[src/rtl/rng_pkg.sv]
// Shared definitions for the RNG scheduler: Q8.24 word type, fallback seed,
// and the scheduler FSM encoding.
package rng_pkg;
   localparam int Q_W = 32;
   typedef logic [Q_W-1:0] q8_24_t;

   // Nonzero fallback seed; an all-zero LFSR state would never leave zero.
   localparam q8_24_t SEED_DEF = 32'h1ACE_B00C;

   localparam logic [1:0] ST_SEED = 2'd0;
   localparam logic [1:0] ST_WARM = 2'd1;
   localparam logic [1:0] ST_RUN  = 2'd2;
endpackage

[src/rtl/rng_lfsr_32.sv]
// 32-bit Galois LFSR uniform generator; the state word is the Q8.24 output.
// Synchronous reset loads the seed; one step per cycle while enabled.
module rng_lfsr_32
   import rng_pkg::*;
(
   input  logic   clk,
   input  logic   i_rst,
   input  logic   i_en,
   input  q8_24_t i_seed,
   output q8_24_t o_q
);
   // Right-shifting Galois form of x^32 + x^22 + x^2 + x + 1.
   localparam q8_24_t TAPS = 32'h8020_0003;

   q8_24_t r_state;

   // Seed load has priority over stepping.
   always_ff @(posedge clk) begin
      if (i_rst)
         r_state <= i_seed;
      else if (i_en)
         r_state <= {1'b0, r_state[Q_W-1:1]} ^ (r_state[0] ? TAPS : '0);
   end

   assign o_q = r_state;
endmodule

[src/rtl/rr_arb_onehot.sv]
// Rotating-priority arbiter: first set request at or above i_ptr, wrapping.
module rr_arb_onehot #(
   parameter  int N_REQ = 4,
   localparam int PW    = $clog2(N_REQ)
) (
   input  logic [N_REQ-1:0] i_req,
   input  logic [PW-1:0]    i_ptr,
   output logic [N_REQ-1:0] o_gnt,
   output logic             o_any
);
   logic          w_found;
   logic [PW-1:0] w_idx;

   // Walk the requests starting at the pointer; the first hit wins.
   always_comb begin
      o_gnt   = '0;
      w_found = 1'b0;
      w_idx   = '0;
      for (int i = 0; i < N_REQ; i++) begin
         w_idx = PW'((int'(i_ptr) + i) % N_REQ);
         if (!w_found && i_req[w_idx]) begin
            o_gnt[w_idx] = 1'b1;
            w_found      = 1'b1;
         end
      end
      o_any = |i_req;
   end
endmodule

[src/rtl/rng_sched_q8_24.sv]
// Shares one LFSR core among N_REQ path engines with round-robin grants.
// Sequences seed load, warm-up discard, then service; every grant gets a
// fresh core state because the core steps in each decision cycle.
module rng_sched_q8_24 #(
   parameter  int          N_REQ    = 4,
   parameter  logic [31:0] SEED_DEF = rng_pkg::SEED_DEF,
   parameter  int          WARMUP   = 16,
   localparam int          IW       = $clog2(N_REQ),
   localparam int          WW       = $clog2(WARMUP + 1)
) (
   input  logic                 clk,
   input  logic                 reset,
   input  logic                 seed_load,
   input  logic [31:0]          seed,
   input  logic [N_REQ-1:0]     req,
   output logic [N_REQ-1:0]     gnt,
   output logic                 rand_valid,
   output rng_pkg::q8_24_t      rand_data,
   output logic [IW-1:0]        rand_id,
   output logic                 ready,
   output logic [31:0]          draw_cnt
);
   import rng_pkg::*;

   logic [1:0]       r_state;
   logic [WW-1:0]    r_warm;
   logic [IW-1:0]    r_ptr;
   q8_24_t           r_seed;
   logic [31:0]      r_cnt;
   logic [N_REQ-1:0] r_gnt;
   logic             r_vld;
   q8_24_t           r_data;
   logic [IW-1:0]    r_id;

   logic             w_core_rst;
   logic             w_core_en;
   q8_24_t           w_core_q;
   logic [N_REQ-1:0] w_win;
   logic             w_any;
   logic [IW-1:0]    w_wid;
   logic             w_take;

   rr_arb_onehot #(.N_REQ(N_REQ)) u_arb (
      .i_req (req),
      .i_ptr (r_ptr),
      .o_gnt (w_win),
      .o_any (w_any)
   );

   rng_lfsr_32 u_core (
      .clk    (clk),
      .i_rst  (w_core_rst),
      .i_en   (w_core_en),
      .i_seed (r_seed),
      .o_q    (w_core_q)
   );

   // A reseed request pre-empts any grant decision in the same cycle.
   assign w_take     = (r_state == ST_RUN) && w_any && !seed_load;
   assign w_core_rst = (r_state == ST_SEED);
   assign w_core_en  = !seed_load && ((r_state == ST_WARM) || w_take);

   // One-hot winner to index.
   always_comb begin
      w_wid = '0;
      for (int i = 0; i < N_REQ; i++)
         if (w_win[i]) w_wid = IW'(i);
   end

   // Seeding FSM, round-robin pointer and saturating draw counter.
   always_ff @(posedge clk or posedge reset) begin
      if (reset) begin
         r_state <= ST_SEED;
         r_warm  <= '0;
         r_ptr   <= '0;
         r_seed  <= SEED_DEF;
         r_cnt   <= '0;
      end else if (seed_load) begin
         r_seed  <= (seed == 32'd0) ? SEED_DEF : seed;
         r_state <= ST_SEED;
         r_cnt   <= '0;
      end else begin
         case (r_state)
            ST_SEED: begin
               r_state <= ST_WARM;
               r_warm  <= WW'(WARMUP - 1);
            end
            ST_WARM: begin
               if (r_warm == '0) r_state <= ST_RUN;
               else              r_warm  <= r_warm - WW'(1);
            end
            ST_RUN: begin
               if (w_take) begin
                  r_ptr <= (w_wid == IW'(N_REQ - 1)) ? '0 : w_wid + IW'(1);
                  if (r_cnt != '1) r_cnt <= r_cnt + 32'd1;
               end
            end
            default: r_state <= ST_SEED;
         endcase
      end
   end

   // Registered grant pulse; draw data holds between grants.
   always_ff @(posedge clk or posedge reset) begin
      if (reset) begin
         r_gnt  <= '0;
         r_vld  <= 1'b0;
         r_data <= '0;
         r_id   <= '0;
      end else begin
         r_gnt <= w_take ? w_win : '0;
         r_vld <= w_take;
         if (w_take) begin
            r_data <= w_core_q;
            r_id   <= w_wid;
         end
      end
   end

   assign gnt        = r_gnt;
   assign rand_valid = r_vld;
   assign rand_data  = r_data;
   assign rand_id    = r_id;
   assign ready      = (r_state == ST_RUN);
   assign draw_cnt   = r_cnt;
endmodule
[config.mk]
export PLATFORM = asap7
export DESIGN_NAME = rng_sched_q8_24
export DESIGN_NICKNAME = d
export VERILOG_FILES = /design/src/rtl/rng_pkg.sv /design/src/rtl/rng_lfsr_32.sv /design/src/rtl/rr_arb_onehot.sv /design/src/rtl/rng_sched_q8_24.sv
export SDC_FILE = /design/constraint.sdc
export NUM_CORES = 1
export LEC_CHECK = 0
export ABC_AREA = 1
export BUFFER_PORTS_ARGS = -buffer_cell BUFx2_ASAP7_75t_R
export CORE_MARGIN = 1.5
export CORE_UTILIZATION = 58
export CORNER = TC
export DETAILED_ROUTE_END_ITERATION = 7
export PLACE_DENSITY = 0.78
export SLEW_MARGIN = 10
export SYNTH_ARGS = -nofsm -noshare
export SYNTH_HDL_FRONTEND = slang
export SYNTH_SLANG_ARGS = --single-unit
[constraint.sdc]
# times in ps, capacitances in fF
create_clock -name clk -period 1103 [get_ports clk]
set_input_delay 55.15 -clock clk [delete_from_list [all_inputs] [get_ports clk]]
set_output_delay 55.15 -clock clk [all_outputs]
set_load 1 [all_outputs]
# Word level (Yosys, flattened, before mapping)
# Index checks and enable logic that the tools add are counted.
[word_totals]
ff_bits = 144
in_bits = 39
out_inout_bits = 72
[op_classes]
addsub = 6
magnitude_cmp = 8
n_eq_ne = 7
n_mux = 41
n_bitwise = 5
reduce_logical = 28
[ops]
columns = ["cell", "n"]
rows = [
  ["$mux 32", 8],
  ["$add 32x1->32 const B", 1],
  ["$logic_not 32->1", 1],
  ["$ne 32x32->1 const B", 1],
  ["$xor 31x32->32", 1],
  ["$mux 4", 5],
  ["$lt 2x3->1 const B", 4],
  ["$mux 1", 12],
  ["$or 4x4->4", 3],
  ["$logic_and 1x1->1", 10],
  ["$mux 2", 5],
  ["$pmux 5 s2", 1],
  ["$reduce_bool 2->1", 5],
  ["$reduce_and 3->1", 3],
  ["$bmux 1 s2", 4],
  ["$demux 1 s2", 4],
  ["$ge 2x1->1 const B", 4],
  ["$pmux 2 s3", 1],
  ["$logic_not 5->1", 1],
  ["$mux 5", 1],
  ["$sub 5x1->5 const B", 1],
  ["$add 2x1->2 const B", 2],
  ["$add 2x2->2 const B", 2],
  ["$eq 2x2->1 const B", 2],
  ["9 further kinds", 13],
]

# Longest topological paths before layout
# Gate-level depths: netlist (run 1).
[logic_depth]
word_depth = 17
mapped_depth = 11
depth_no_buf = 11

# By module
# From an unflattened synthesis (run 1), not the netlist that was laid out.
[unflattened]
hier_cells = 972
area_unflattened_um2 = 126.132
[by_module_without_submodules]
columns = ["mod", "n_inst", "cells_per_inst", "area_per_inst_um2", "seq_area_each_um2"]
rows = [
  ["rng_sched_q8_24", 1, 682, 92.350, 42.457],
  ["rng_lfsr_32", 1, 219, 25.836, 9.331],
  ["rr_arb_onehot", 1, 71, 7.946, 0.000],
]

# Worst setup path after synthesis (run 1)
# Ideal clock, no wire load.
[synth_timing]
kind = "register to register"
start = "register r_cnt[4] (netlist: draw_cnt[4])"
end = "register r_cnt[0] (netlist: draw_cnt[0])"
arrival_time_ps = 297.6
path_slack_ps = 785.0
stages_incl_launch_ff = 10
cell_sequence = "DFFASRHQNx1 > INVx3 > NAND2x2 > OR3x1 > NOR2x2 > NAND2x2 > OAI21x1 > INVx2 > NAND2x1 > AND3x2"
[synth_between]
elab_chain_len = 3
[synth_lines]
columns = ["item", "line_no", "rtl"]
rows = [
  ["start, declared", "rng_sched_q8_24.sv:29", "logic [31:0] r_cnt;"],
  ["start signal, assigned", "rng_sched_q8_24.sv:95", "if (r_cnt != '1) r_cnt <= r_cnt + 32'd1;"],
  ["$ne 32x32->1", "rng_sched_q8_24.sv:95", ""],
  ["$reduce_bool 2->1 (no source line)", "--", ""],
  ["$reduce_and 3->1 (no source line)", "--", ""],
]
# No other way between the ends.
# A chain may end at the register's enable or synchronous reset.

# Worst setup path after layout (run 1)
[layout_timing]
start = "input port seed_load"
end = "register r_cnt[8] (netlist: draw_cnt[8])"
[layout_between]
elab_chain_len = 4
elab_cells_between_ends = 7
classes_between = "mux: 1; reduce/logical: 6"
[layout_lines]
columns = ["item", "line_no", "rtl"]
rows = [
  ["start, declared", "rng_sched_q8_24.sv:13", "input logic seed_load,"],
  ["$logic_not 1->1", "rng_sched_q8_24.sv:59", "assign w_take = (r_state == ST_RUN) && w_any && !seed_load;"],
  ["$logic_and 1x1->1", "rng_sched_q8_24.sv:59", ""],
  ["$reduce_bool 2->1 (no source line)", "--", ""],
  ["$reduce_and 3->1 (no source line)", "--", ""],
]
# Parallel ways exist; a longest one is shown, timed or not.

==> results of run 1 <==
[state kept, by name, indices dropped and copies added (netlist names)]
signal,flops
u_core.o_q,32
rand_id,2
r_warm,5
r_state,2
rand_valid,1
draw_cnt,32
r_ptr,2
gnt,4
rand_data,32
r_seed,32
[path summary, 6_finish.rpt]
path / startpoint / endpoint / depth (start not counted)
worst min-delay path: reset / draw_cnt[1]$_DFFE_PP0P_ / 2
worst max register to register: r_state[1]$_DFFE_PP0P_ / draw_cnt[8]$_DFFE_PP0P_ / 7
max in group asynchronous: reset / r_seed[13]$_DFFE_PP1P_ / 3
worst min register to register: draw_cnt[1]$_DFFE_PP0P_ / draw_cnt[1]$_DFFE_PP0P_ / 1
worst max-delay path: seed_load / draw_cnt[8]$_DFFE_PP0P_ / 9
min in group clk: seed[24] / r_seed[24]$_DFFE_PP0P_ / 3
[power breakdown]
part	switching (mW)	leakage (nW)	internal, mW
logic	0.0267	73.7	0.0209
clock network	0.0647	8.02	0.0930
registers	0.00767	24.7	0.123
[per-stage QoR]
| step | area [um2] | setup slack, ps | hold WS [ps] | power, mW | utilization (%) |
|---|---|---|---|---|---|
| global route | 141.9 | 427.1 | 1.400 | 0.3444 | 68.77 |
| global placement | 133.8 | 396.8 | 64.23 | 0.1779 | 64.86 |
| CTS | 141.9 | 467.9 | 6.691 | 0.3360 | 68.77 |
| finish | 141.9 | 445.3 | -4.419 | 0.3358 | 68.77 |
| detailed placement | 133.8 | 386.5 | 66.63 | 0.1785 | 64.86 |
| floorplan | 126.1 | 600.4 | 61.91 | 0.1719 | - |
[placed cells by master (no fill, tap or decap), drive strengths merged, types with 2 or more instances in the layout]
cell	instances
OR4	9
AOI21	30
OR2	9
NOR3	6
BUF	171
NOR2	130
AND3	79
INV	141
OR3	11
OAI21	73
DFFASRHQN	112
OA21	7
AO21	123
AND4	5
DFFHQN	32
AND2	30
NAND3	20
NAND2	49
TIEHI	112
XOR2	9
OAI22	2
[worst max-delay path: cells and delay by family]
family / cells / cell delay (ps)
simple gates: 4 / 326
buf+inv: 4 / 280
compound gates: 1 / 20
[layer usage]
layer / track usage [%] / routed length (um)
M6: 0 / 0
M3: 20.13 / 1199
M2: 21.58 / 879
M4: 2.657 / 214
M5: 2.595 / 88
M7: 0 / 0
[cells by family (layout without fill, tap and decap cells)]
logic type / Yosys count / count (layout) / synth area share [%]
compound gates: 238 / 238 / 20.01
buf+inv: 183 / 313 / 8.282
flops: 144 / 144 / 42.70
xor+xnor: 10 / 10 / 1.322
simple gates: 349 / 349 / 27.65
other cells: 1 / 112 / 0.03606
[timing repair]
action	CTS	global route
hold endpoints to repair	32	0
hold buffers	32	0
gates resized for setup	0	0
[synth_stat cells]
cell type,n,area (um2)
XNOR2x2,1,0.1604
AO31x2,1,0.2333
OR5x1,1,0.1166
BUFx4f,1,0.1166
AO32x1,1,0.1166
NOR3x1,4,0.6415
AND2x4,1,0.1458
INVx4,2,0.1750
BUFx6f,3,0.4374
AO21x1,123,10.76
AND3x2,2,0.2041
OAI22x1,2,0.2916
NOR2x2,5,0.7290
BUFx3,5,0.4374
NAND3x1,20,3.208
AOI22x1,1,0.1458
BUFx2,40,2.916
NAND2x1,45,3.937
INVx3,4,0.2916
OAI21x1,73,8.515
NOR2x1,125,10.94
AOI21x1,30,3.499
INVx2,5,0.2916
INVx1,123,5.380
OR3x1,11,0.9623
DFFHQNx1,32,9.331
OR2x2,9,0.7873
OA21x2,7,0.7144
DFFASRHQNx1,112,42.46
AND4x1,5,0.5103
AND2x2,29,2.537
AND3x1,77,6.736
TIEHIx1,1,0.04374
XOR2x2,9,1.443
NAND2x2,4,0.5832
OR4x1,9,0.9185
NOR3x2,2,0.5832
[final cells by class]
cell class	instances	area, um2
fillers	1125	64.44
multi-input cells	597	59.41
flip-flops and latches	144	51.79
repair buffers	147	10.79
inverters	134	6.167
tie cells	112	4.899
clock buffers	24	4.768
well taps	106	3.091
clock inverters	8	0.9623
==> results.md, run 1 <==
* Routability cong. at about 0.55
* Clk Latency, worst-skew pair at approximately 85 ps
* DRC viols at 0
* Leakage at between 100 and 150 nW
* CTS clk-pin slew, worst paths at 16 ps
* Post-route ant nets at 0
* Via density at roughly 6.7
* Number of max-cap violations at 0
* Core footprint at 206.3 um2
* DRT iter0 DRCs at roughly 170
* Period utilisation layout at roughly three fifths
* Worst R2R Setup Slack at roughly 460 ps
* Nets at between 1000 and 1500
* Cell count after placement at 1208
* RSZ-0062 raised after global routing: false
* Die W at between 15 and 20 um
* Slowest stage delay, CP at about 120 ps
* Row count at 53
* CP required at approximately 1200 ps
* Slew HR at 14.06%
* Failing checks: negative hold slack
* Hold Violations, Final at 6
* Cell Area, Synth at around 120 um2
* Slowest cell on crit path: NOR2x1
* Post-DP HPWL at around 1700 um
* Die H at approximately 17 um
* Setup Buffers After CTS at 0
* Synth warn at 1
* Register area share after synthesis at between 40% and 50%
* Vias in the first global route at just under 8000
* Critical path data arrival time at approximately 730 ps
* CTS H-tree lvls at 4
* Nature of the critical path startpoint: input pin
* Tot GR Track Use at just under 10%
* Critical path fanouts, max at 52
* Post-synth cell types at 37
* Avg WL per Cell at about 1.9 um
* Die area at approximately 300 um2
* Max Slew Vio Count at 0
* Synth-to-layout area growth at 16.97%
* Port bufs at 110
* Setup Viol. Count Final at 0
* Routed vias at 8543
* Synth Register Bits at between 100 and 150
* Clk sinks at ~140
* Final Skew at approximately 7.6 ps
* Fmax at between 1.5 and 2 GHz
* CTS tree: done
* I/O pins at about 110
* Hold_ws at -4.419 ps
* Largest net degree at the start of global routing at 58
* Grt ovf at 0
* Worst hold path class: input pin to async pin
* Worst-path cell chain: BUFx2, BUFx3, INVx3, AND3x2, AND2x4, NOR2x1, NOR2x2, INVx2, OAI21x1
* CP endpoint kind: flop
* Maximum root-to-sink buffer count at 2
* Pwr dens at 2367 mW/mm2
* Status: finished with violations
* Ratio of cells with drive above 1 in the final layout at approximately 22%
* CTS Root Cell: BUFx4
* Final cell count without fillers at between 1000 and 1500
* Worst vdd ir at a little over 1000 uV
* ANT cells at 0
* Avg Cell Area, Syn at 0.1311 um2
* Pin slew with the least headroom to its limit at roughly 270 ps
* Setup CP Type: input pin to flop
* Initial Util at about three fifths
* TNS Setup at 0 ps
* TritonRoute pass-1 iters at 4
* Mapped Cells at slightly above 900
* Total Wirelength at approximately 2400 um
* CTS Buf Count at 17
* Minimum clock period at around 660 ps
* First-pass GRT wire length at 3860 um
(Power assumes the default switching activity.)
==> run 2, diff against run 1 <==
Settings changed: ABC_AREA 1 to 0, CORE_UTILIZATION 58 to 53, PLACE_DENSITY 0.78 to 0.76.
Clock period 1103 ps to 560 ps, I/O delays scaled along.
==> run 2 against run 1 <==
Sequential power is 120% higher. Area after synthesis down 16%. Design area is 10% lower. Clock skew decreased by 2.3 ps. Largest cell class is now registers. First-iteration DRC count is 12% higher. Cell count fell by 11%. Clock-buffer cell count increased by 2. The flow still finishes with violations (negative hold slack). Hold slack gained 4.2 ps.
==> results.md, run 2 <==
* Grt M3 use at 17.71% (-2.4 points)
* Top delay family on crit path: simple AND/OR/NAND/NOR gates
* Synth top area cells: DFFASRHQNx1, OA21x2, DFFHQNx1
* Post-route ant nets at 0 (unchanged)
* Synth warn at 1 (unchanged)
* Setup CP Type: flop to flop
* Slowest stage delay, CP at 73 ps (-51 ps)
* Nets at 1052 (-12%)
* Worst vdd ir at 2514 uV (+140%)
* Worst hold path class: input pin to async pin
* Slowest cell on crit path: DFFASRHQNx1
* CTS Buf Count at 17 (unchanged)
* Register area share after synthesis at 50.59% (+7.9 points)
* Pwr dens at 5569 mW/mm2 (+140%)
* Minimum clock period at 385.5 ps
* Die W at 16.90 um (-3.2%)
* TritonRoute pass-1 iters at 4 (unchanged)
* Worst path bufs/invs at 0 (-4)
* Synth Register Bits at 144 (unchanged)
* Avg Cell Area, Syn at 0.1414 um2 (+7.8%)
* Worst-path cell chain: OR5x1, OR5x1, OA211x2, NAND3x2, OA21x2, OA21x2
* Row count at 51 (-3.8%)
* Synth-to-layout area growth at 24.37%
* Core footprint at 191.1 um2 (-7.4%)
* Die H at 16.90 um (-3.2%)
* TNS Setup at 0 ps (unchanged)
* ANT cells at 0 (unchanged)
* WP depth at 6 (-3)
* CTS Root Cell: BUFx4
* CP required at 623 ps (-551 ps)
* Number of max-cap violations at 0 (unchanged)
* Area of the multi-input gates at 42.28 um2 (-29%)
* Failing checks: negative hold slack
* Ys async rst share at 77.78% (unchanged)
* Setup Viol. Count Final at 0 (unchanged)
* Synth top area share at 41.48% (+6.5 points)
* Die area at 285.5 um2 (-6.4%)
* Hold_ws at -0.2199 ps (+4.199 ps)
* Placed cell areas at 115.9 um2 (-13%)
* Routability cong. at 0.5550 (+1.0%)
* CTS H-tree lvls at 4 (unchanged)
* Post-cts resize count at 0 (unchanged)
* Final core occ at 66.62% (-2.1 points)
* RSZ-0062 raised after global routing: false
* Final Skew at 5.301 ps (-2.311 ps)
* Maximum root-to-sink buffer count at 2 (unchanged)
* Global route hottest layer: M2
* Most common cell in the synthesized netlist: INVx1
* CP endpoint kind: flop
* DRC viols at 0 (unchanged)
* CTS tree: done
* First-pass GRT wire length at 3300 um (-15%)
* Avg WL per Cell at 1.817 um (-3.0%)
* Commonest non-fill, non-tap cell in the layout: BUFx2
* I/O pins at 111 (unchanged)
* Period utilisation layout at around 70%
* Clk sinks at 144 (unchanged)
* Fmax at ~2.6 GHz
* Fillers at 977 (-13%)
* Fin area at 127.3 um2 (-10%)
* Commonest cells after routing, fill and taps aside: BUFx2, INVx1, DFFASRHQNx1, TIEHIx1, OA21x2
* Tot GR Track Use at 8.931% (-0.71 points)
* Post-DP HPWL at 1425 um (-18%)
* Total Power at 708.9 uW (+110%)
* Worst reg2reg path depth at 6 (-1)
* M2 usage at 21.06% (-0.52 points)
* DRT iter0 DRCs at 188 (+12%)
* Total Wirelength at 2050 um (-14%)
* Slew HR at 36.94% (+23 points)
* Vias in the first global route at 6682 (-16%)
* Largest net degree at the start of global routing at 75 (+29%)
* Mapped Cells at 724 (-22%)
* Sequential Area at 51.79 um2 (unchanged)
* Clk Latency, worst-skew pair at 84 ps (-2 ps)
* Critical path data arrival time at 448 ps (-280 ps)
* Cell Area, Synth at 102.4 um2 (-16%)
* Status: finished with violations
* Initial Util at 53.57% (-5.2 points)
* Setup Buffers After CTS at 0 (unchanged)
* Via density at 6.535 (-2.7%)
* Pin slew with the least headroom to its limit at 201.8 ps (-73.20 ps)
* Nature of the critical path startpoint: flop
* Port bufs at 110 (unchanged)
* M4 global-route usage at 2.764% (+0.11 points)
* Max Slew Vio Count at 0 (unchanged)
* Post-synth cell types at 32 (-14%)
* Commonest cells in the netlist: INVx1, DFFASRHQNx1, OA21x2, NAND2x1, AO21x1
* Post-synth top flop: DFFASRHQNx1
* Hold Violations, Final at 2 (-4)
* Critical path fanouts, max at 18 (-65%)
* CTS clk-pin slew, worst paths at 16 ps (about the same)
* Routed vias at 7372 (-14%)
* Ratio of cells with drive above 1 in the final layout at 38.21% (+16 points)
* Leakage at 93.48 nW (-12%)
* Grt ovf at 0 (unchanged)
* Area leader, netlist: DFFASRHQNx1
## run 2: cell count changes after synthesis, sizes merged, moves of 8 or more
cell,previous run,this run
NOR2,130,27
BUF,49,39
AND3,79,37
XNOR2,1,12
OA21,7,99
NAND2,49,94
NAND3,20,1
OA22,0,14
AO21,123,47
OR5,1,9
AND2,30,17
OAI21,73,2
INV,134,117
AOI21,30,7
## run 2: worst register-to-register path, stage by stage, from the launching register on
cell,delay [ps]
DFFASRHQNx1,73
OR5x1,59
OR5x1,65
OA211x2,70
NAND3x2,47
OA21x2,32
OA21x2,21
## run 2: per-stage QoR
step,std cells,setup WS [ps]
global route,1128,165.2
floorplan,835,84.57
global placement,1016,186.3
detailed placement,1016,180.6
CTS,1126,176.1
finish,1128,174.5
## run 2: repair_timing
item	4_1_cts	5_1_grt
endpoints found under the hold margin	82	2
hold buffers	78	2
setup endpoints to repair	0	0
## run 2: layout make-up
class,instances,share of cell area (%)
sequential,144,40.68
multi-input combinational,423,33.21
timing repair buffer,198,11.48
inverter,117,4.088
clock buffer,26,3.985
tie,112,3.848
tap,102,2.336
clock inverter,6,0.3779
## run 2: final timing paths
path / start / end / slack [ps]
setup / recovery: draw_cnt[11]$_DFFE_PP0P_ / draw_cnt[25]$_DFFE_PP0P_ / 175
hold / removal: reset / r_ptr[0]$_DFFE_PP0P_ / -0.2
setup reg to reg: draw_cnt[11]$_DFFE_PP0P_ / draw_cnt[25]$_DFFE_PP0P_ / 175
hold reg to reg: r_warm[4]$_DFFE_PP0P_ / r_warm[4]$_DFFE_PP0P_ / 56
max in group asynchronous: reset / r_seed[12]$_DFFE_PP1P_ / 376
min in group clk: seed[8] / r_seed[8]$_DFFE_PP0P_ / 4
## run 2: power breakdown
group          leakage (nW)  switching [mW]  internal, mW
logic                  59.3          0.0514        0.0573
registers              26.1          0.0215         0.270
clock network          8.02           0.119         0.190
## run 2: per-layer routing
layer / up-vias / wire length [um] / share of wire, %
M1: 2820 / - / -
M2: 3979 / 766 / 37
M3: 501 / 1010 / 49
M4: 72 / 210 / 10
M5: 0 / 62 / 3.0
M6: 0 / 0 / 0
M7: - / 0 / 0
## run 2: cells by family after synthesis
family / Yosys count / synth area share (%)
simple gates: 230 / 20.82
other cells: 1 / 0.04273
compound gates: 178 / 18.13
xor+xnor: 15 / 2.350
buf+inv: 156 / 8.062
flops: 144 / 50.59
==> run 3, diff against run 2 <==
Settings changed: ABC_AREA 0 to 1, CORE_UTILIZATION 53 to 58, PLACE_DENSITY 0.76 to 0.78.
Clock period 560 ps to 357 ps, I/O delays scaled along.
==> run 3 against run 2 <==
The run now ends clean. Total power grew 49%. Die area grew 6.8%. Sequential share of layout area fell by 6.1 points. Non-clock buffer count is 39 higher. Fmax up 13%. Register-to-register slack got worse by 160 ps. Highest routed layer unchanged. Clock-buffer cell count fell by 6. Via count is 22% higher. Sequential power rose by 37%. Hold slack improved by 4.1 ps. First-iteration DRC count rose by 40%. Clock power up 57%.
==> results.md, run 3 (synthesis results as in run 1) <==
* Status: finished clean
* Clk sinks at 144 (unchanged)
* Ratio of cells with drive above 1 in the final layout at 27.95% (-10 points)
* Critical path fanouts, max at 20 (+2)
* Nature of the critical path startpoint: flop
* Minimum clock period at 342.5 ps (-42.99 ps)
* Final Skew at 5.672 ps (+0.3714 ps)
* Grt ovf at 0 (unchanged)
* Worst reg2reg path depth at 10 (+4)
* Commonest cells after routing, fill and taps aside: BUFx2, NOR2x1, AO21x1
* Placed cell areas at 135.4 um2 (+17%)
* Routed vias at 9023 (+22%)
* CP endpoint kind: flop
* Setup slack after layout at 14.50 ps (-160.0 ps)
* Worst path bufs/invs at 3 (+3)
* Hold-critical path depth at 4
* Fmax at 2.920 GHz (+13%)
* Core footprint at 206.3 um2 (+8.0%)
* CP required at 418 ps (-205 ps)
* CTS tree: done
* Worst vdd ir at 4386 uV (+74%)
* Hold Violations, Final at 0 (-2)
* Top delay family on crit path: simple AND/OR/NAND/NOR gates
* Slew HR at 41.24% (+4.3 points)
* Nets at 1282 (+22%)
* Period utilisation layout at 95.94% (+27 points)
* Commonest non-fill, non-tap cell in the layout: BUFx2
* TNS Setup at 0 ps (unchanged)
* Fin area at 149.8 um2 (+18%)
* Post-cts resize count at 0 (unchanged)
* I/O pins at 111 (unchanged)
* Number of max-cap violations at 0 (unchanged)
* Setup Viol. Count Final at 0 (unchanged)
* Clk Latency, worst-skew pair at 85 ps (about the same)
* Cell count after placement at 1224 (+20%)
* Worst hold path class: input pin to flop
* First-pass GRT wire length at 4104 um (+24%)
* CTS Buf Count at 17 (unchanged)
* Wire length on M2 at 894 um (+17%)
* Die area at 304.9 um2 (+6.8%)
* DRT iter0 DRCs at 263 (+40%)
* Worst-path cell chain: INVx4, NAND2x2, NOR3x2, INVx4, NOR2x2, NAND2x2, NOR3x2, NOR2x2, INVx2, OAI21x1
* CTS H-tree lvls at 4 (unchanged)
* Total Wirelength at 2545 um (+24%)
* ANT cells at 0 (unchanged)
* Maximum root-to-sink buffer count at 2 (unchanged)
* Port bufs at 110 (unchanged)
* Max Slew Vio Count at 0 (unchanged)
* Via density at 6.625 (+1.4%)
* Post-route ant nets at 0 (unchanged)
* Slowest cell on crit path: DFFASRHQNx1
* CTS clk-pin slew, worst paths at 17 ps (about the same)
* Routability cong. at 0.5338 (-3.8%)
* Tot GR Track Use at 10.29% (+1.4 points)
* Die H at 17.46 um (+3.3%)
* Leakage at 114.6 nW (+23%)
* Worst R2R Setup Slack at 15 ps (-160 ps)
* Avg WL per Cell at 1.869 um (+2.8%)
* M3 WL at 1302 um (+29%)
* Area of the multi-input gates at 59.41 um2 (+41%)
* Sequential Area at 51.79 um2 (unchanged)
* M4 wire len at 258 um (+23%)
* Largest net degree at the start of global routing at 59 (-21%)
* Slowest stage delay, CP at 72 ps (about the same)
* CTS Root Cell: BUFx4
* Initial Util at 58.79% (+5.2 points)
* Fillers at 1097 (+12%)
* Hold_ws at 3.923 ps (+4.143 ps)
* Setup CP Type: flop to flop
* Pwr dens at 7028 mW/mm2 (+26%)
* WP depth at 10 (+4)
* TritonRoute pass-1 iters at 3 (-1)
* Die W at 17.46 um (+3.3%)
* Synth-to-layout area growth at 23.54%
* Vias in the first global route at 8449 (+26%)
* DRC viols at 0 (unchanged)
* Post-DP HPWL at 1821 um (+28%)
* Pin slew with the least headroom to its limit at 188.0 ps (-13.75 ps)
* Final cell count without fillers at 1362 (+21%)
* Post-Place Worst Slack at 22.14 ps (-158.5 ps)
* Critical path data arrival time at 403 ps (-45 ps)
* RSZ-0062 raised after global routing: false
* Row count at 53 (+3.9%)
[run 3: layout make-up]
type | instances | share of cell area, %
inverter | 134 | 4.116
tie | 112 | 3.269
clock buffer | 20 | 2.754
clock inverter | 12 | 1.732
multi-input combinational | 597 | 39.65
tap | 106 | 2.063
sequential | 144 | 34.56
timing repair buffer | 237 | 11.85
[run 3: final timing paths]
path,startpoint,endpoint
min in group asynchronous,reset,r_seed[23]$_DFFE_PP1P_
max in group asynchronous,reset,r_seed[2]$_DFFE_PP1P_
max,draw_cnt[0]$_DFFE_PP0P_,draw_cnt[26]$_DFFE_PP0P_
min reg2reg,draw_cnt[1]$_DFFE_PP0P_,draw_cnt[1]$_DFFE_PP0P_
max reg2reg,draw_cnt[0]$_DFFE_PP0P_,draw_cnt[26]$_DFFE_PP0P_
min,seed_load,draw_cnt[10]$_DFFE_PP0P_
[run 3: where the power goes]
group	internal [mW]	switching, mW
Combinational	0.0777	0.0895
Clock	0.263	0.222
Sequential	0.379	0.0217
[run 3: worst reg2reg max path, stage delays in order (launching register included)]
cell and delay, ps:
DFFASRHQNx1 72, INVx4 14, NAND2x2 24, NOR3x2 29
INVx4 17, NOR2x2 17, NAND2x2 27, NOR3x2 22
NOR2x2 15, INVx2 47, OAI21x1 35
[run 3: metal layers]
metal  part of all wire (%)  vias up  track usage, %
M3                       51      542           21.70
M4                       10       91           3.016
M5                      3.5        0           2.634
M1                        -     3515               -
M6                        0        0               0
M7                        0        -               0
M2                       35     4875           22.72
[run 3: stage by stage]
stage | total power [mW] | util [%]
finish | 1.053 | 72.62
global route | 1.080 | 72.62
CTS | 1.052 | 72.62
detailed placement | 0.5521 | 65.62
global placement | 0.5505 | 65.62
floorplan | 0.5306 | -
[run 3: what timing repair did]
item | 4_1_cts | 5_1_grt
hold buffers | 106 | 0
endpoints found under the hold margin | 69 | 0
setup buffers | 0 | 0
